### config.mk
export PLATFORM = asap7
export DESIGN_NAME = sid_dac_serializer
export DESIGN_NICKNAME = d
export VERILOG_FILES = /design/src/rtl/sid_dac_serializer.sv
export SDC_FILE = /design/constraint.sdc
export NUM_CORES = 1
export LEC_CHECK = 0
export BUFFER_PORTS_ARGS = -buffer_cell BUFx2_ASAP7_75t_R
export CORE_UTILIZATION = 60
export CORNER = TC
export DETAILED_ROUTE_END_ITERATION = 6
export PLACE_DENSITY = 0.84
export SKIP_LAST_GASP = 1
export SLEW_MARGIN = 20
export SYNTH_ARGS = -nofsm -noshare
export SYNTH_HDL_FRONTEND = slang
export SYNTH_SLANG_ARGS = --single-unit
### constraint.sdc
# times in ps, capacitances in fF
create_clock -name clk -period 440 [get_ports clk]
set_clock_uncertainty 5 [all_clocks]
set_input_delay 44 -clock clk [delete_from_list [all_inputs] [get_ports clk]]
set_output_delay 44 -clock clk [all_outputs]
set_load 1 [all_outputs]
### src/rtl/sid_dac_serializer.sv
// Dual-channel serializer feeding two DAC7611 12-bit DACs from SID mixer samples.
// Both channels share dac_clk/dac_le; a one-deep pending slot holds a pair strobed mid-frame.
`timescale 1ns/1ps

module sid_dac_serializer #(
  parameter int CLK_DIV   = 2,
  parameter int LE_CYCLES = 2
) (
  input  logic        clk,
  input  logic        rst_b,
  input  logic [11:0] sample_1,
  input  logic [11:0] sample_2,
  input  logic        sample_valid,
  output logic        dac_clk,
  output logic        dac_dat_1,
  output logic        dac_dat_2,
  output logic        dac_le,
  output logic        busy,
  output logic        overrun
);

  localparam int DW = $clog2(CLK_DIV + 1);
  localparam int LW = $clog2(LE_CYCLES + 1);
  localparam logic [DW-1:0] DIV_MAX = DW'(CLK_DIV);
  localparam logic [LW-1:0] LE_LAST = LW'(LE_CYCLES - 1);

  typedef enum logic [1:0] {IDLE, SHIFT, LATCH} state_t;

  state_t          r_state;
  logic [11:0]     r_sh1;
  logic [11:0]     r_sh2;
  logic [11:0]     r_pend1;
  logic [11:0]     r_pend2;
  logic            r_pendValid;
  logic [3:0]      r_bitCnt;
  logic [DW-1:0]   r_divCnt;
  logic [LW-1:0]   r_leCnt;
  logic            r_dacClk;
  logic            r_dat1;
  logic            r_dat2;
  logic            r_dacLe;
  logic            r_busy;
  logic            r_overrun;

  // A zero divider count marks the first SHIFT cycle, where bit 11 is presented
  // one full half-period ahead of the first rising edge.
  always_ff @(posedge clk or negedge rst_b) begin
    if (!rst_b) begin
      r_state     <= IDLE;
      r_sh1       <= '0;
      r_sh2       <= '0;
      r_pend1     <= '0;
      r_pend2     <= '0;
      r_pendValid <= 1'b0;
      r_bitCnt    <= '0;
      r_divCnt    <= '0;
      r_leCnt     <= '0;
      r_dacClk    <= 1'b0;
      r_dat1      <= 1'b0;
      r_dat2      <= 1'b0;
      r_dacLe     <= 1'b1;
      r_busy      <= 1'b0;
      r_overrun   <= 1'b0;
    end else begin
      r_overrun <= 1'b0;
      case (r_state)
        IDLE: begin
          if (sample_valid) begin
            r_sh1       <= sample_1;
            r_sh2       <= sample_2;
            r_pendValid <= 1'b0;
            r_overrun   <= r_pendValid;
            r_bitCnt    <= 4'd11;
            r_divCnt    <= '0;
            r_state     <= SHIFT;
          end else if (r_pendValid) begin
            r_sh1       <= r_pend1;
            r_sh2       <= r_pend2;
            r_pendValid <= 1'b0;
            r_bitCnt    <= 4'd11;
            r_divCnt    <= '0;
            r_state     <= SHIFT;
          end
        end
        SHIFT: begin
          if (r_divCnt == '0) begin
            r_busy   <= 1'b1;
            r_dat1   <= r_sh1[11];
            r_dat2   <= r_sh2[11];
            r_divCnt <= DW'(1);
          end else if (r_divCnt == DIV_MAX) begin
            r_divCnt <= DW'(1);
            if (!r_dacClk) begin
              r_dacClk <= 1'b1;
            end else begin
              r_dacClk <= 1'b0;
              if (r_bitCnt == 4'd0) begin
                r_dacLe <= 1'b0;
                r_dat1  <= 1'b0;
                r_dat2  <= 1'b0;
                r_leCnt <= '0;
                r_state <= LATCH;
              end else begin
                r_bitCnt <= r_bitCnt - 4'd1;
                r_sh1    <= r_sh1 << 1;
                r_sh2    <= r_sh2 << 1;
                r_dat1   <= r_sh1[10];
                r_dat2   <= r_sh2[10];
              end
            end
          end else begin
            r_divCnt <= r_divCnt + DW'(1);
          end
        end
        LATCH: begin
          if (r_leCnt == LE_LAST) begin
            r_dacLe <= 1'b1;
            r_busy  <= 1'b0;
            r_state <= IDLE;
          end else begin
            r_leCnt <= r_leCnt + LW'(1);
          end
        end
        default: r_state <= IDLE;
      endcase

      // Strobes during a frame park in the pending slot; the newest pair always wins.
      if (sample_valid && (r_state != IDLE)) begin
        r_pend1     <= sample_1;
        r_pend2     <= sample_2;
        r_pendValid <= 1'b1;
        r_overrun   <= r_pendValid;
      end
    end
  end

  assign dac_clk   = r_dacClk;
  assign dac_dat_1 = r_dat1;
  assign dac_dat_2 = r_dat2;
  assign dac_le    = r_dacLe;
  assign busy      = r_busy;
  assign overrun   = r_overrun;

endmodule

======== After elaboration in Yosys (flattened, before gate mapping) ========
Cells that the tools add are included.
operators by class
  add/sub/neg operators ................... 3
  equality and inequality tests ........... 13
  multiplexer cells ....................... 63
  bitwise operators ....................... 1
  reduce and logical (&&, ||, !) cells .... 18
operators by type and width
  kind                                                                 count
  12-bit two-way mux                                                   12
  12-bit case mux with 2 select lines                                  2
  2-bit two-way mux                                                    16
  4-bit two-way mux                                                    6
  6-bit AND reduction                                                  4
  1-bit two-way mux                                                    21
  2-bit inequality test (second input constant)                        8
  2-bit nonzero test                                                   6
  3-bit AND reduction                                                  3
  2-bit case mux with 2 select lines                                   2
  4-bit case mux with 2 select lines                                   1
  2-bit case mux with 3 select lines                                   1
  2-bit by 1-bit adder with 2-bit output (second input constant)       2
  2-bit by 1-bit == test with 1-bit output (second input constant)     2
  2-bit == test (second input constant)                                2
  2-bit logical NOT                                                    2
  4-bit logical NOT                                                    1
  1-bit case mux with 2 select lines                                   2
  4-bit by 1-bit subtractor with 4-bit output (second input constant)  1
  3-bit inequality test (second input constant)                        1
  2-bit AND reduction                                                  1
  1-bit logical AND                                                    1
  1-bit NOT                                                            1
word-level totals
  register bits ........................... 65
  output and inout port bits .............. 6
  word-level logic and storage cells ...... 113

======== Longest topological paths before layout ========
Gate-level depths: netlist (run 1).
  word-level depth ........................ 6
  gate-level depth with buffers ........... 7

======== Least setup slack after synthesis (run 1) ========
Ideal clock, no wire load.
  kind .................................... flip-flop to flip-flop
  start point ............................. register r_bitCnt[1]
  end point ............................... register r_sh1[10]
  arrival ................................. 251.7 ps
  required time ........................... 416.2 ps
  path slack .............................. 164.6 ps
  cell stages (with the launch flop) ...... 6
  period minus slack after synthesis ...... 275.4 ps
  cell sequence ........................... DFFASRHQNx1 > AND4x2 > OR4x2 > AOI21x1 > BUFx6f > OA21x2
on the way
  word-level cells in the longest chain between the ends .. 3
ends and longest elaborated chain
  element                                 line  source
  from (decl)                             35    logic [3:0] r_bitCnt;
  from (signal assigned)                  104   r_bitCnt <= r_bitCnt - 4'd1;
  4-bit logical NOT                       97    if (r_bitCnt == 4'd0) begin
  2-bit inequality test (no source line)  -
  6-bit AND reduction (no source line)    -
  to (signal assigned)                    69    r_sh1 <= sample_1;
  to (signal assigned)                    77    r_sh1 <= r_pend1;
  to (signal assigned)                    105   r_sh1 <= r_sh1 << 1;
  to (decl)                               30    logic [11:0] r_sh1;
Every way passes these cells.
A chain may end at the register's enable or synchronous reset.

======== Worst setup path in the final report (run 1) ========
  start point ............................. register r_bitCnt[0]
  end point ............................... register r_sh1[1]
The elaborated chain is that of the path after synthesis.

==> results.tsv, run 1 <==
stage	metric	value	unit
outcome	status	complete, no violations	
drt	DRC Markers	0	
cts	Max clock buf depth	2	
sta	Worst Tran Pin Value	168.1	ps
setup_path	CP arrival	402	ps
setup_path	WS Path Type	flop to flop	
power_and_ir_drop	clock network fraction of total power	0.425	
cts	Clk pin slew, worst setup/hold paths	32	ps
die	Die Y	11.39	µm
sta	fin. max-slew vios	0	
power_and_ir_drop	Max VDD drop	1625	µV
layout	Post-Layout Cell Count	543	
setup_path	Worst Setup End Kind	flop	
power_and_ir_drop	leakage	47.81	nW
sta	Slew Limit Headroom	0.4747	
synth	sequential share of the synthesized area	0.4659	
global_route	Total GRT Usage	0.09661	
sta	final cycle utilization of the critical path	0.8263	
drt	DRT antenna net count	0	
sta	PnR worst setup slack	76.41	ps
sta	achievable clock frequency	2750	MHz
worst_hold_path	Hold Crit Class	input pin to async pin	
sta	final hold vios	0	
placement	DP Worst Slack	95.61	ps
power_and_ir_drop	Sw Share	0.3063	
setup_path	Max FO, Critical Path	25	
drt	WL final	981	µm
sta	Final min period	363.6	ps
global_route	gr ovfl total	0	
sta	# setup viols final	0	
die	Starting Density	0.6166	
die	Die ar.	129.7	µm²
sta	setup TNS	0	ps
synth	Synth area leaders	DFFASRHQNx1, AO221x1, NOR2x1, OA21x2, OR3x1	
drt	Via Count	3843	
cts	CTS tree	built	
power_and_ir_drop	total net switching power	85.15	µW
drt	First DRT Iteration DRCs	152	
power_and_ir_drop	Reg power frac	0.453	
cts	clock sink count	65	
power_and_ir_drop	Comb power frac	0.122	
die	core area	85.76	µm²
drt	Detailed Routing Iterations Pass 1	4	
die	Die Wd	11.39	µm
layout	layout cell share with drive strength beyond 1	0.2653	
cts	insertion delay to the later sink of the worst-skew pair	63	ps
power_and_ir_drop	Int Power	192.8	µW
placement	GPL Wtd Cong	0.5561	
power_and_ir_drop	pwr/cell area	4511	nW/µm²
placement	# port buffers	32	
layout	Layout fillers	419	
flow_run	MaxCap Viol Count	0	
placement	Final HPWL DP	649.5	µm
layout	P&R area growth vs syn	16.51	%
layout	Core Util, Final	0.7185	
placement	Placed Area	58.26	µm²
layout	ant diodes	0	
layout	Nets	497	
drt	drt wl/cell	1.807	µm
synth	Ys Warns	1	
drt	post-DR vias/cell	7.077	
layout	post-route cell area	61.62	µm²
synth	top_reg_cell synth	DFFASRHQNx1	
placement	# placed instances	503	
cts	post-CTS setup buffer count	0	
synth	Yosys cell types	32	
setup_path	CP Launch Type	flop	
synth	syn avg cell area	0.1461	µm²
cts	Root Driver	BUFx2	
setup_path	CP startpoint	r_bitCnt[0]	
cts	CTS Buf Count	9	
synth	share of Yosys cell area claimed by the top area cell type	0.4659	
synth	cell area after synthesis	52.88	µm²
sta	RSZ-0062 raised after global routing	no	
synth	synthesized netlist cell count	362	
global_route	vias in the first global route	3443	
global_route	largest net degree at the start of global routing	45	
sta	hold_ws	0.3652	ps
power_and_ir_drop	Final Total Pwr	278.0	µW
setup_path	Reg-to-Reg Start	r_bitCnt[0]	
synth	synthesized flop and latch total	65	
synth	dominant cell type by area after synthesis	DFFASRHQNx1	
setup_path	CP Data Required Time	478	ps
cts	H-tree depth	3	
die	io pins	33	
global_route	first-pass GRT wire length	1.594	mm
die	cell row count	34	
synth	asr flop ratio synth	1.000	
[power groups by stage]
stage	combinational, mW	clock (mW)	sequential, mW
after floorplan	0.0209	0	0.129
after global placement	0.0294	0	0.130
after detailed placement	0.0298	0	0.130
after CTS	0.0334	0.118	0.126
after global routing	0.0359	0.123	0.126
final	0.0340	0.118	0.126
[worst max-delay path, stage by stage, from the launching register on]
cell,delay (ps)
DFFASRHQNx1,91
AND4x2,34
OR4x2,76
AOI21x1,44
BUFx3,50
OA21x2,32
[cell usage after synthesis, types with 2 or more instances]
cell         instances
AO221x1             40
BUFx3                2
BUFx2               27
OAI21x1              8
NAND2x1              8
NOR2x1              48
OA21x2              26
AND2x2               7
AOI22x1              2
OR3x1               28
AO221x2              4
AND4x1               2
OR4x1                3
AO21x1              26
AOI21x1              4
AND4x2               2
DFFASRHQNx1         65
INVx1               41
BUFx6f               3
AND3x1               4
[worst paths after layout]
kind                              end  slack (ps)  cells past startpoint
setup / recovery             r_sh1[1]          76                      5
hold / removal               r_sh2[2]         0.4                      1
setup reg to reg             r_sh1[1]          76                      5
hold reg to reg              r_sh1[0]          50                      1
max in group asynchronous  r_pend1[2]         314                      2
min in group clk              overrun           4                      2
[cell families after synthesis]
kind of cell / synth area share
xor gates and xnor gates: 0.003033
other: 0.0008271
and+or+nand+nor: 0.1839
DFF: 0.4659
buffers and inverters: 0.08271
AOI/OAI and AO/OA: 0.2636
[routing by layer]
layer / up-vias / wire length, µm / GRT usage
M1: 1433 / - / -
M2: 2103 / 343 / 0.2254
M3: 277 / 505 / 0.1945
M4: 30 / 105 / 0.02683
M5: 0 / 27 / 0.02715
M6: 0 / 0 / 0
M7: - / 0 / 0
[state kept, by name (all words and copies together) (netlist names)]
register	cells
r_pend1	12
dac_dat_1	1
dac_le	1
r_sh1	12
dac_clk	1
r_divCnt	2
busy	1
r_leCnt	2
r_sh2	12
r_pend2	12
r_pendValid	1
overrun	1
dac_dat_2	1
r_bitCnt	4
r_state	2
[layout make-up]
cell class                 instances  area [µm²]  share of cell area
tie                               65       2.843             0.04614
clock buffer                      15       1.531             0.02485
multi-input combinational        223       23.82              0.3867
timing repair buffer              65       4.928             0.07998
tap                               68       1.983             0.03218
inverter                          41       1.793             0.02911
sequential                        65       24.64              0.3999
clock inverter                     1     0.07290            0.001183
[cell usage in the layout (no fill, tap or decap), drive strengths merged, types with 7 or more instances in the layout]
cell	n
AO221	44
TIEHI	65
AND2	7
OA21	26
OR3	28
AO21	26
BUF	80
OAI21	8
DFFASRHQN	65
INV	42
NAND2	8
NOR2	48
[repair_timing]
item | CTS | global route
resized for setup | 0 | 0
endpoints found under the hold margin | 24 | 0
hold buffers | 24 | 0
No activity file was read; power rests on OpenSTA's default activity.
==> run 2, diff against run 1 <==
Settings changed: CORE_UTILIZATION 60 to 54, PLACE_DENSITY 0.84 to 0.8.
Clock period 440 ps to 298 ps, I/O delays scaled along.
==> run 2 against run 1 <==
Effect of this change:
- non-clock buffer count increased by 39
- fmax increased by 34%
- flip-flop and latch count unchanged
- critical path type unchanged
==> results.tsv, run 2 (synthesis gave the netlist of run 1 again) <==
stage	metric	value	unit
outcome	status	complete, no violations	
setup_path	Worst R2R End	r_sh2[11]	
drt	drt wl/cell	1.782	µm
drt	DRC Markers	0	
setup_path	slowest stage delay, CP	80	ps
setup_path	CP Launch Type	flop	
cts	CTS Buf Count	9	
layout	Layout fillers	477	
cts	Clk pin slew, worst setup/hold paths	32	ps
sta	Worst Tran Pin Value	139.9	ps
power_and_ir_drop	Max VDD drop	1978	µV
sta	Final min period	270.3	ps
drt	DRT antenna net count	0	
setup_path	Max FO, Critical Path	22	
placement	DP Worst Slack	37.11	ps
layout	P&R area growth vs syn	23.43	%
drt	post-DR vias/cell	6.945	
sta	final hold vios	0	
power_and_ir_drop	pwr/cell area	6718	nW/µm²
cts	Root Driver	BUFx2	
setup_path	reg2reg setup slack	28	ps
global_route	Total GRT Usage	0.09633	
setup_path	worst path cell trace	INVx1 > OR4x2 > BUFx3 > AO221x2 > OA21x2	
sta	setup TNS	0	ps
sta	hold_ws	10.40	ps
die	Die Wd	11.90	µm
sta	fin. max-slew vios	0	
flow_run	MaxCap Viol Count	0	
sta	RSZ-0062 raised after global routing	no	
power_and_ir_drop	leakage	52.92	nW
setup_path	CP Data Required Time	351	ps
global_route	first-pass GRT wire length	1.739	mm
cts	H-tree depth	3	
placement	Final HPWL DP	678.5	µm
setup_path	CP arrival	323	ps
global_route	largest net degree at the start of global routing	52	
placement	GPL Wtd Cong	0.5421	
setup_path	crit-path leading delay family	flip-flops	
sta	final cycle utilization of the critical path	0.9072	
layout	Core Util, Final	0.6833	
cts	post-CTS setup buffer count	0	
setup_path	Worst Setup End Kind	flop	
layout	Register Area	24.64	µm²
drt	Via Count	4070	
layout	Post-Layout Cell Count	586	
cts	CTS tree	built	
placement	# placed instances	519	
sta	Slew Limit Headroom	0.5627	
cts	clock sink count	65	
placement	# port buffers	32	
setup_path	Worst Reg-to-Reg Cells	5	
layout	layout cell share with drive strength beyond 1	0.3210	
drt	WL final	1.044	mm
layout	ant diodes	0	
layout	commonest non-fill, non-tap cells in the layout	BUFx2, DFFASRHQNx1, TIEHIx1	
cts	Max clock buf depth	2	
cts	insertion delay to the later sink of the worst-skew pair	63	ps
global_route	vias in the first global route	3755	
setup_path	WS Path Type	flop to flop	
die	Die ar.	141.5	µm²
setup_path	CP bufs+invs	2	
die	cell row count	36	
global_route	gr ovfl total	0	
layout	area of the multi-input gates	23.82	µm²
die	Die Y	11.90	µm
drt	Detailed Routing Iterations Pass 1	4	
die	core area	95.53	µm²
worst_hold_path	Hold Crit Class	input pin to async pin	
sta	# setup viols final	0	
layout	post-route cell area	65.27	µm²
power_and_ir_drop	Final Total Pwr	438.5	µW
placement	Placed Area	59.72	µm²
die	Starting Density	0.5536	
die	io pins	33	
setup_path	CP max stage cell	DFFASRHQNx1	
sta	achievable clock frequency	3699	MHz
sta	PnR worst setup slack	27.66	ps
setup_path	Reg-to-Reg Start	r_divCnt[0]	
layout	Nets	536	
drt	First DRT Iteration DRCs	203	
layout	commonest non-fill, non-tap cell in the layout	BUFx2	
[run 2: cell types whose count changed in the layout (fill, tap and decap cells not counted), sizes merged]
cell / change
BUF: +40
INV: -1
[run 2: report_power, final]
group | switching [mW] | internal (mW) | total [mW]
logic | 0.0311 | 0.0270 | 0.0581
registers | 0.00781 | 0.178 | 0.186
clock network | 0.0886 | 0.106 | 0.194
total | 0.128 | 0.311 | 0.439
[run 2: what timing repair did]
action / in CTS / in global routing
setup endpoints to repair: 0 / 0
hold buffers: 51 / 0
resized for setup: 0 / 0
endpoints found under the hold margin: 53 / 0
[run 2: worst reg2reg max path, stage delays in order (launching register included)]
cell and delay (ps):
DFFASRHQNx1 80, INVx1 26, OR4x2 55, BUFx3 35
AO221x2 48, OA21x2 18
[run 2: how the worst max path moves through the flow]
stage,endpoint,cells after the start,slack [ps],from
floorplan,r_sh1[10],5,23,r_bitCnt[1]
global placement,r_sh2[11],5,40,r_bitCnt[3]
detailed placement,r_sh1[6],5,37,r_bitCnt[3]
CTS,r_sh1[7],5,30,r_state[0]
global route,r_sh2[11],5,19,r_divCnt[0]
finish,r_sh2[11],5,28,r_divCnt[0]
[run 2: area by class of cell]
| cell class | instances | share of cell area |
|---|---|---|
| timing repair buffer | 104 | 0.1262 |
| clock buffer | 16 | 0.02814 |
| multi-input combinational | 223 | 0.3650 |
| tie | 65 | 0.04356 |
| sequential | 65 | 0.3775 |
| tap | 72 | 0.03216 |
| inverter | 41 | 0.02747 |
[run 2: metal layers]
metal / track usage / wire (µm) / vias to the layer above
M5: 0.02216 / 18 / 0
M6: 0 / 0 / 0
M7: 0 / 0 / -
M3: 0.2008 / 534 / 333
M2: 0.2186 / 342 / 2196
M1: - / - / 1511
M4: 0.03008 / 148 / 30
==> run 3, diff against run 2 <==
Settings changed: CORE_UTILIZATION 54 to 40, PLACE_DENSITY 0.8 to unset, PLACE_DENSITY_LB_ADDON set to 0.3.
==> run 3 against run 2 <==
Effect of this change:
- worst hold slack lost 7.2 ps
- register-to-register slack gained 6 ps
- flip-flop and latch count is the same
- sequential power is essentially flat
- cell count grew 2.2%
- critical path depth grew 1
- count of clock-buffer cells in the layout shrank 1
- die area grew 29%
- via count shrank 1.7%
- fmax grew 2.2%
- non-clock buffer count grew 1
- critical endpoint is now r_pend2[2]
==> results.tsv, run 3 (synthesis gave the netlist of run 1 again) <==
stage	metric	value	unit
outcome	status	complete, no violations	
global_route	M4 Track Usage GR	0.01788	
flow_run	MaxCap Viol Count	0	
setup_path	CP Launch Type	flop	
power_and_ir_drop	pwr/cell area	6760	nW/µm²
layout	Nets	537	
setup_path	CP arrival	317	ps
setup_path	CP Data Required Time	351	ps
die	cell row count	42	
drt	drt wl/cell	1.753	µm
sta	# setup viols final	0	
die	Die Y	13.50	µm
global_route	grt peak-use layer	M2	
setup_path	Max FO, Critical Path	36	
global_route	routing usage on M2	0.1716	
cts	H-tree depth	3	
setup_path	WS Path Type	flop to flop	
worst_hold_path	Hold Crit Class	input pin to async pin	
power_and_ir_drop	Max VDD drop	2564	µV
cts	clock sink count	65	
power_and_ir_drop	total net switching power	129.0	µW
placement	Final HPWL DP	664.4	µm
setup_path	slowest stage delay, CP	68	ps
cts	CTS tree	built	
setup_path	worst path cell trace	BUFx3 > NAND2x1 > AND2x2 > BUFx10 > NOR2x1 > AO21x1	
global_route	Total GRT Usage	0.07597	
drt	Detailed Routing Iterations Pass 1	5	
sta	final hold vios	0	
layout	P&R area growth vs syn	24.18	%
global_route	first-pass GRT wire length	1.769	mm
sta	fin. max-slew vios	0	
drt	post-DR vias/cell	6.679	
cts	Max clock buf depth	2	
power_and_ir_drop	leakage	53.05	nW
layout	commonest non-fill, non-tap cells in the layout	BUFx2, DFFASRHQNx1, TIEHIx1	
cts	insertion delay to the later sink of the worst-skew pair	63	ps
drt	WL final	1.050	mm
sta	setup TNS	0	ps
cts	Clk pin slew, worst setup/hold paths	20	ps
placement	GPL Wtd Cong	0.5249	
drt	First DRT Iteration DRCs	163	
setup_path	crit-path leading delay family	simple AND/OR/NAND/NOR gates	
global_route	largest net degree at the start of global routing	41	
sta	final cycle utilization of the critical path	0.8874	
sta	Worst Tran Pin Value	111.0	ps
cts	Root Driver	BUFx4	
global_route	gr ovfl total	0	
global_route	vias in the first global route	3833	
layout	commonest non-fill, non-tap cell in the layout	BUFx2	
drt	Via Count	4001	
setup_path	CP max stage cell	DFFASRHQNx1	
layout	layout cell share with drive strength beyond 1	0.3223	
die	Die Wd	13.50	µm
drt	DRT antenna net count	0	
power_and_ir_drop	Reg power frac	0.420	
die	Die ar.	182.2	µm²
power_and_ir_drop	Sw Share	0.2907	
setup_path	CP bufs+invs	2	
placement	# port buffers	32	
sta	Final min period	264.4	ps
power_and_ir_drop	Int Power	314.8	µW
cts	post-CTS setup buffer count	0	
layout	ant diodes	0	
die	io pins	33	
power_and_ir_drop	clock network fraction of total power	0.451	
sta	PnR worst setup slack	33.56	ps
power_and_ir_drop	Comb power frac	0.129	
drt	DRC Markers	0	
global_route	grt M3 use	0.1530	
sta	achievable clock frequency	3782	MHz
die	Starting Density	0.4073	
sta	Slew Limit Headroom	0.6531	
setup_path	Worst Setup End Kind	flop	
placement	DP Worst Slack	44.40	ps
cts	CTS Buf Count	9	
die	core area	129.8	µm²
sta	RSZ-0062 raised after global routing	no	
run 3: changes by cell type in the layout (fill, tap and decap cells not counted), sizes merged:
| cell | delta |
|---|---|
| INV | +1 |
run 3: timing repair:
action | CTS | global route
hold endpoints to repair | 48 | 0
resized for setup | 0 | 0
hold buffers | 52 | 0
run 3: power groups by stage:
stage,clock network (mW),logic (mW),registers (mW)
floorplan,0,0.0308,0.191
global placement,0,0.0451,0.191
detailed placement,0,0.0454,0.191
CTS,0.203,0.0570,0.186
global route,0.212,0.0610,0.187
finish,0.200,0.0574,0.186
run 3: area by class of cell:
type                    instances  area (µm²)
flip-flops and latches         65       24.64
clock buffers                  15       1.793
fillers                       685       64.15
multi-input cells             223       23.82
repair buffers                105       8.252
inverters                      41       1.793
tie cells                      65       2.843
clock inverters                 1     0.07290
well taps                      84       2.449
run 3: stage by stage:
stage / utilization / power, mW / std cells / cell area (µm²) / hold slack [ps]
after global placement: 0.4623 / 0.2363 / 531 / 60.01 / 50.57
after CTS: 0.5058 / 0.4460 / 599 / 65.67 / 2.390
after floorplan: - / 0.2217 / 426 / 55.68 / -1.868
after detailed placement: 0.4623 / 0.2368 / 531 / 60.01 / 51.02
after global routing: 0.5058 / 0.4598 / 599 / 65.67 / 0.1579
final: 0.5058 / 0.4439 / 599 / 65.67 / 3.208
run 3: worst min-delay path: cells and delay by family:
| kind | cells | cell delay [ps] |
|---|---|---|
| buf+inv | 4 | 67 |
run 3: final timing paths:
kind | end | cells after the start | start | slack, ps
max | r_pend2[2] | 6 | r_state[1] | 34
min | dac_le | 4 | rst_b | 3
max reg2reg | r_pend2[2] | 6 | r_state[1] | 34
min reg2reg | r_sh1[0] | 1 | r_sh1[0] | 52
max in group asynchronous | r_divCnt[1] | 5 | rst_b | 206
min in group clk | r_pend2[9] | 4 | sample_2[9] | 15
run 3: metal layers:
metal  vias to the layer above  wire length [µm]
M1                        1513                 -
M2                        2200               376
M3                         262               527
M4                          26               116
M5                           0                30
M6                           0                 0
M7                           -                 0
